### config.mk
export PLATFORM = ihp-sg13g2
export DESIGN_NAME = flash_req_arbiter
export DESIGN_NICKNAME = d
export VERILOG_FILES = /design/src/rtl/flash_req_arbiter.sv
export SDC_FILE = /design/constraint.sdc
export NUM_CORES = 1
export LEC_CHECK = 0
export BUFFER_PORTS_ARGS = -buffer_cell sg13g2_buf_2
export CAP_MARGIN = 20
export CELL_PAD_IN_SITES_DETAIL_PLACEMENT = 0
export CELL_PAD_IN_SITES_GLOBAL_PLACEMENT = 1
export CORE_ASPECT_RATIO = 0.5
export CORE_MARGIN = 35
export CORE_UTILIZATION = 37
export CTS_CLUSTER_DIAMETER = 30
export DETAILED_ROUTE_END_ITERATION = 7
export PLACE_DENSITY_LB_ADDON = 0.1
export SLEW_MARGIN = 10
export SYNTH_ARGS = -nofsm -noshare
export SYNTH_HDL_FRONTEND = slang
export SYNTH_SLANG_ARGS = --single-unit
### constraint.sdc
create_clock -name p_clk -period 3.1 [get_ports p_clk]
set_input_delay 0.155 -clock p_clk [delete_from_list [all_inputs] [get_ports p_clk]]
set_output_delay 0.155 -clock p_clk [all_outputs]
set_load 0.02 [all_outputs]
### src/rtl/flash_req_arbiter.sv
// flash_req_arbiter: round-robin arbiter that serializes two single-transfer requesters
// onto the SPI NOR flash controller's APB port, with a fixed-length access phase.
module flash_req_arbiter #(
  parameter int unsigned ACCESS_CYCLES = 40
) (
  input  logic        p_clk,
  input  logic        p_resetn,
  input  logic        rq0_valid,
  input  logic        rq0_write,
  input  logic [31:0] rq0_addr,
  input  logic [31:0] rq0_wdata,
  output logic        rq0_ready,
  output logic        rq0_done,
  output logic [31:0] rq0_rdata,
  input  logic        rq1_valid,
  input  logic        rq1_write,
  input  logic [31:0] rq1_addr,
  input  logic [31:0] rq1_wdata,
  output logic        rq1_ready,
  output logic        rq1_done,
  output logic [31:0] rq1_rdata,
  output logic        busy,
  output logic [31:0] p_addr,
  output logic        p_write,
  output logic [31:0] p_wdata,
  output logic        p_sel_x,
  output logic        p_enable,
  input  logic [31:0] p_rdata
);
  typedef enum logic [1:0] {IDLE, SETUP, ACCESS, RESP} state_t;
  state_t state, state_n;
  logic [7:0] cnt;
  logic last, gnt, win, start, fin;
  logic [1:0] ready, done;
  logic [1:0][31:0] rdata;
  always_comb begin
    win = (rq0_valid && rq1_valid) ? ~last : rq1_valid;
    start = (state == IDLE) && (rq0_valid || rq1_valid);
    fin = (state == ACCESS) && (cnt == '0);
    state_n = state;
    case (state)
      IDLE:    state_n = start ? SETUP : IDLE;
      SETUP:   state_n = ACCESS;
      ACCESS:  state_n = fin ? RESP : ACCESS;
      default: state_n = IDLE;
    endcase
  end
  // Outputs are registered from the next state so they line up with the state they describe.
  always_ff @(posedge p_clk or negedge p_resetn) begin
    if (!p_resetn) begin
      state <= IDLE;
      cnt <= '0;
      last <= 1'b1;
      gnt <= 1'b0;
      ready <= '0;
      done <= '0;
      rdata <= '0;
      busy <= 1'b0;
      p_sel_x <= 1'b0;
      p_enable <= 1'b0;
      p_write <= 1'b0;
      p_addr <= '0;
      p_wdata <= '0;
    end else begin
      state <= state_n;
      busy <= state_n != IDLE;
      p_sel_x <= (state_n == SETUP) || (state_n == ACCESS);
      p_enable <= state_n == ACCESS;
      ready <= start ? (win ? 2'b10 : 2'b01) : 2'b00;
      done <= fin ? (gnt ? 2'b10 : 2'b01) : 2'b00;
      cnt <= (state == SETUP) ? 8'(ACCESS_CYCLES - 1) : (state == ACCESS && !fin) ? cnt - 8'd1 : cnt;
      if (start) begin
        gnt <= win;
        last <= win;
        p_write <= win ? rq1_write : rq0_write;
        p_addr <= win ? rq1_addr : rq0_addr;
        p_wdata <= win ? rq1_wdata : rq0_wdata;
      end
      // Command bus returns to zero for the response cycle; only reads update rdata.
      if (fin) begin
        p_write <= 1'b0;
        p_addr <= '0;
        p_wdata <= '0;
        if (!p_write) rdata[gnt] <= p_rdata;
      end
    end
  end
  assign rq0_ready = ready[0];
  assign rq1_ready = ready[1];
  assign rq0_done = done[0];
  assign rq1_done = done[1];
  assign rq0_rdata = rdata[0];
  assign rq1_rdata = rdata[1];
endmodule

==> results of run 1 <==
through the flow:
step,worst slack (ns),area [µm²]
2_1_floorplan,1.816,12070
5_1_grt,0.7525,18140
4_1_cts,0.9733,18140
3_3_place_gp,1.341,15020
3_5_place_dp,1.307,15020
6_report,0.9969,18140
cells by family after synthesis:
logic type | count (synthesis)
multiplexers | 95
flip-flops | 148
buffers and inverters | 117
AND/OR/NAND/NOR | 95
AO/OA/AOI/OAI | 134
Yosys cell counts:
library cell,count
a21o_1,3
a21oi_1,68
a221oi_1,52
a22oi_1,2
and2_1,2
and3_1,2
and4_1,2
buf_1,39
buf_2,5
buf_8,3
dfrbpq_1,148
inv_1,70
mux2_1,93
mux2_2,2
nand2_1,56
nand2b_1,4
nand3_1,4
nand3b_1,1
nand4_1,2
nor2_1,9
nor2_2,2
nor2b_1,4
nor2b_2,1
nor3_1,4
nor3_2,1
nor4_2,1
o21ai_1,9
sequential cells by signal (all words and copies together), names as in the netlist:
name,flops
last,1
rq0_rdata,32
p_enable,1
rq1_rdata,32
cnt,8
p_sel_x,1
done,2
busy,1
state,2
p_wdata,32
ready,2
gnt,1
p_addr,32
p_write,1
final cells by class:
cell class,count,area share [%]
clock buffers,49,8.292
multi-input cells,324,22.25
inverters,70,2.100
repair buffers,481,27.03
clock inverters,12,0.3601
flip-flops and latches,148,39.97
worst min path at each step:
stage                       startpoint  cells past startpoint  slack [ns]    endpoint
after floorplan               p_resetn                      0        0.25        busy
after global placement            last                      2        0.29        last
after detailed placement          last                      2        0.29        last
after CTS                 rq1_addr[18]                      3      0.0002  p_addr[18]
after global routing      rq1_addr[21]                      3       0.002  p_addr[21]
final                     rq1_wdata[4]                      3        0.02  p_wdata[4]
worst max-delay path, cell delays in order, from the launching register on:
cell	delay, ns
dfrbpq_1	0.20
nor2_2	0.08
buf_1	0.16
nand2_1	0.10
nor3_1	0.43
buf_1	0.30
buf_1	0.23
a221oi_1	0.08
dlygate4sd3_1	0.40
report_power, final:
part / internal (mW) / switching, mW / total (mW)
Clock: 1.54 / 0.672 / 2.21
Combinational: 0.655 / 0.711 / 1.37
Sequential: 3.06 / 0.132 / 3.19
routing by layer:
metal,up-vias,track usage [%]
Metal5,-,0
Metal4,0,0.1512
Metal3,57,10.04
Metal2,2636,20.74
Metal1,3163,-
timing repair:
item,in CTS,in global routing
setup buffers,0,0
hold endpoints to repair,114,0
hold buffers,95,0
==> metrics, run 1 <==
failing checks=max-fanout violations; Via-to-Cell Ratio=approximately 5.4; CP Class=flip-flop to flip-flop; Final Setup Violations=0; FMAX=between 400 and 500 MHz; post-synthesis simple-gate area fraction=6.601%; Tapcell Cnt=0; worst-skew pair later-pin latency=0.37 ns; H-Tree Depth=5; initial core utilization=between 30% and 40%; share of cells above drive strength 1=about 33%; first-pass GRT wire length=~53 mm; WL/cell=~34 µm; Die H=around 200 µm; Fin. Hold Viols=0; Fillers=between 1500 and 2000; CP required=3.35 ns; Worst Hold Class=primary input to flip-flop; startpoint type of the worst setup path=flip-flop; die width=between 300 and 400 µm; Metal4 routed WL=439 µm; slew margin rel.=roughly 79%; post-synthesis compound-gate area fraction=roughly an eighth; Mapped Area=about 12000 µm²; Tcrit/Tclk final=between 60% and 70%; placed cell count=a little over 900; core area=around 32000 µm²; Detail Placement HPWL=around 30 mm; clock transition at the registers of the reported paths=about 0.03 ns; Max Slew Vio Count=0; Final Skew=~0.012 ns; mux cell area share after synthesis=between 10% and 20%; die area=64330 µm²; CP Capture Point=p_wdata[24]; leading area contributor after synthesis=dfrbpq_1; max-fanout violation count=1; Cell variety after synth=27; initial antenna violation count=0; leak pwr=about 1000 nW; io pins=just over 300; RSZ-0062 raised after global routing=no; share of the synthesized area in the top cell type=between 60% and 70%; Mapped Nets=about 760; n_diodes=0; Arr. time, crit path=approximately 2.4 ns; Area Growth Syn to Fin=50.32%; Sequential Area=a little over 7000 µm²; Metal2 WL=roughly 23 mm; Critical Path Start=cnt[1]; fin cells=1084; IO buf count=around 300; commonest non-fill, non-tap cells in the layout=303 x buf_2, 148 x dfrbpq_1, 95 x dlygate4sd3_1; Starting DRT DRC Count=approximately 300; synthesized netlist cell count=approximately 590; # DRC=0; worst-margin pin slew=approximately 0.52 ns; DRT Pass-1 Iters=4; multi-input logic area=4037 µm²; Antenna Nets Post-Route=0; Core Util, Final=56.95%; WL Metal3=13.55 mm; root buf cell=buf_8; Yosys Warn Count=1; Pwr Total=slightly below 7 mW; cells on worst reg2reg path=8; FF+latch count, synth=about 150; Max Used Layer=Metal4; total congestion overflow=0; most common cell after layout, fill and taps aside=buf_2; top cells by area, synth=dfrbpq_1 60%, mux2_1 14%, a221oi_1 6.3%, a21oi_1 5.1%, nand2_1 3.4%; post-layout min period=about 2.1 ns; Critical Path Fanout Max=8; Post-CTS Resized=0; post-synthesis xor/xnor area fraction=0%; largest family of logic cells by synthesized area=multiplexers; largest net degree at the start of global routing=17; GPL Wtd Cong=0.5846; MaxCap Viol Count=0; Mean Syn Cell Area=just over 20 µm²; sequential share of the synthesized area=approximately three fifths; vias in the first global route=~6500; Sum Neg Setup Slack=0 ns; Post-Route WL=37.31 mm; # nets final=around 1200; Cell Pwr Density=roughly 370 nW/µm²; CTS sink count=approximately 150; TritonCTS clock tree=done; Worst VDD drop=approximately 6000 µV; reg2reg end=p_wdata[24]; GR Util All Layers=between 7 and 8%; critical path capture point type=flip-flop; CTS Buf Count=between 40 and 50; r2r startpoint=cnt[1]; status=finished with violations; Final Hold Slack=0.01893 ns; DR vias=around 5900; Cell Rows=33; reg2reg setup slack=1.0 ns; clk buf depth=3
No activity file was read; power rests on OpenSTA's default activity.
==> run 2: changes to the inputs <==
- clock period: 3.1 -> 2.2 ns (I/O delays scaled with it)
==> run 2 against run 1 <==
  * The flow still finishes with violations (max-fanout violations)
  * Die area unchanged
  * Hold slack improved by 0.012 ns
  * Routed wire length is 0.30% higher
  * First-iteration DRC count grew 0.32%
  * Sequential power grew 41%
  * Flip-flop and latch count did not move
  * Final cell count grew 4.3%
  * Combinational power is 68% higher
==> metrics, run 2 (synthesized netlist as in run 1, its figures left out) <==
share of cells above drive strength 1=32.10% (-1.0 points); Cell Pwr Density=525.8 nW/µm² (+41%); final setup margin=0.2764 ns (-0.7205 ns); core area=31850 µm² (unchanged); Critical Path Fanout Max=8 (unchanged); vias in the first global route=6622 (+1.8%); most common cell after layout, fill and taps aside=buf_2; clock transition at the registers of the reported paths=0.03 ns (about the same); die area=64330 µm² (unchanged); clk buf depth=3 (unchanged); slew margin rel.=90.61% (+12 points); Hold Path Depth=3 (unchanged); initial core utilization=37.88% (unchanged); Final Setup Violations=0 (unchanged); Post-Route WL=37.42 mm (+0.30%); r2r startpoint=cnt[1]; Worst VDD drop=13690 µV (+120%); Worst Hold Class=primary input to flip-flop; Max Slew Vio Count=0 (unchanged); startpoint type of the worst setup path=flip-flop; Sum Neg Setup Slack=0 ns (unchanged); failing checks=max-fanout violations; GPL Wtd Cong=0.5775 (-1.2%); hold_sp=rq1_addr[24]; CP required=2.45 ns (-0.90 ns); CTS hold repair buffers=136 (+43%); max-fanout violation count=1 (unchanged); hold worst-path end=p_addr[24]; Die H=197.7 µm (unchanged); die width=325.4 µm (unchanged); WL/cell=33.08 µm (-3.9%); Core Util, Final=59.23% (+2.3 points); Place WS=0.5904 ns (-0.7168 ns); Arr. time, crit path=2.17 ns (-0.18 ns); GR Util All Layers=7.406% (-0.033 points); RSZ-0062 raised after global routing=no; Cell Rows=33 (unchanged); TritonCTS clock tree=done; reg2reg setup slack=0.28 ns (-0.72 ns); Final Skew=0.007021 ns (-0.004959 ns); Starting DRT DRC Count=309 (+0.32%); io pins=302 (unchanged); Post-CTS Setup Inserts=0 (unchanged); Fin. Hold Viols=0 (unchanged); DRT Pass-1 Iters=4 (unchanged); Area Growth Syn to Fin=56.34%; IO buf count=301 (unchanged); post-layout min period=1.924 ns (-0.1795 ns); root buf cell=buf_8; first-pass GRT wire length=53.32 mm (about the same); worst-skew pair later-pin latency=0.37 ns (about the same); # nets final=1287 (+3.8%); cells on worst reg2reg path=9 (+1); initial antenna violation count=0 (unchanged); CTS sink count=148 (unchanged); worst-margin pin slew=0.2353 ns (-0.2885 ns); Tcrit/Tclk final=87.44% (+20 points); n_diodes=0 (unchanged); CTS Buf Count=49 (unchanged); reg2reg end=p_addr[10]; Final Hold Slack=0.03114 ns (+0.01221 ns); H-Tree Depth=5 (unchanged); critical path capture point type=flip-flop; MaxCap Viol Count=0 (unchanged); status=finished with violations; Fillers=1692 (-1.6%); CP Class=flip-flop to flip-flop; commonest non-fill, non-tap cells in the layout=306 x buf_2, 148 x dfrbpq_1, 136 x dlygate4sd3_1; Antenna Nets Post-Route=0 (unchanged); Post-CTS Resized=0 (unchanged); Via-to-Cell Ratio=5.338 (-1.2%); Detail Placement HPWL=29.98 mm (+0.25%); Tapcell Cnt=0 (unchanged); total congestion overflow=0 (unchanged); leak pwr=966.6 nW (-3.5%); largest net degree at the start of global routing=17 (unchanged); FMAX=519.9 MHz (+9.3%); # DRC=0 (unchanged); DR vias=6037 (+3.1%)
-- run 2: cell count changes in the layout (fill, tap and decap cells not counted), sizes merged --
cell / previous run / this run
dlygate4sd3: 95 / 136
buf: 435 / 441
-- run 2: critical path: stages, from the launching register on --
cell and delay (ns):
dfrbpq_1 0.20, nor2_2 0.08, buf_1 0.16, nand2_1 0.10, nor3_1 0.18, buf_1 0.23, buf_1 0.18, buf_1 0.19
a221oi_1 0.07, dlygate4sd3_1 0.40
-- run 2: layout make-up --
cell class / instances / area (µm²) / area share, %
clock buffers: 49 / 1504 / 7.973
multi-input cells: 324 / 4037 / 21.40
inverters: 70 / 381.0 / 2.020
repair buffers: 528 / 5628 / 29.83
flip-flops and latches: 148 / 7250 / 38.43
clock inverters: 12 / 65.32 / 0.3462
-- run 2: worst max path at each step --
stage	startpoint	to	slack [ns]	cells after the start
2_1_floorplan	cnt[1]	rq0_rdata[10]	0.92	5
3_3_place_gp	state[1]	rq0_rdata[26]	0.65	6
3_5_place_dp	state[1]	rq0_rdata[24]	0.59	6
4_1_cts	cnt[1]	p_addr[10]	0.31	9
5_1_grt	cnt[1]	p_addr[10]	0.16	9
6_report	cnt[1]	p_addr[10]	0.28	9
-- run 2: metal layers --
metal	wire length, µm	GRT usage (%)
Metal2	23320	20.50
Metal3	13940	10.23
Metal4	157	0
Metal5	0	0
-- run 2: metrics by stage --
step | area [µm²] | std cells | total power [mW]
6_report | 18870 | 1131 | 9.920
5_1_grt | 18870 | 1131 | 10.32
4_1_cts | 18870 | 1131 | 9.975
3_5_place_dp | 15080 | 934 | 6.283
3_3_place_gp | 15080 | 934 | 6.272
2_1_floorplan | 12070 | 589 | 5.466
-- run 2: where the power goes --
group          internal, mW  switching, mW
registers              4.32          0.180
logic                  1.24           1.05
clock network          2.17          0.957
total                  7.73           2.19
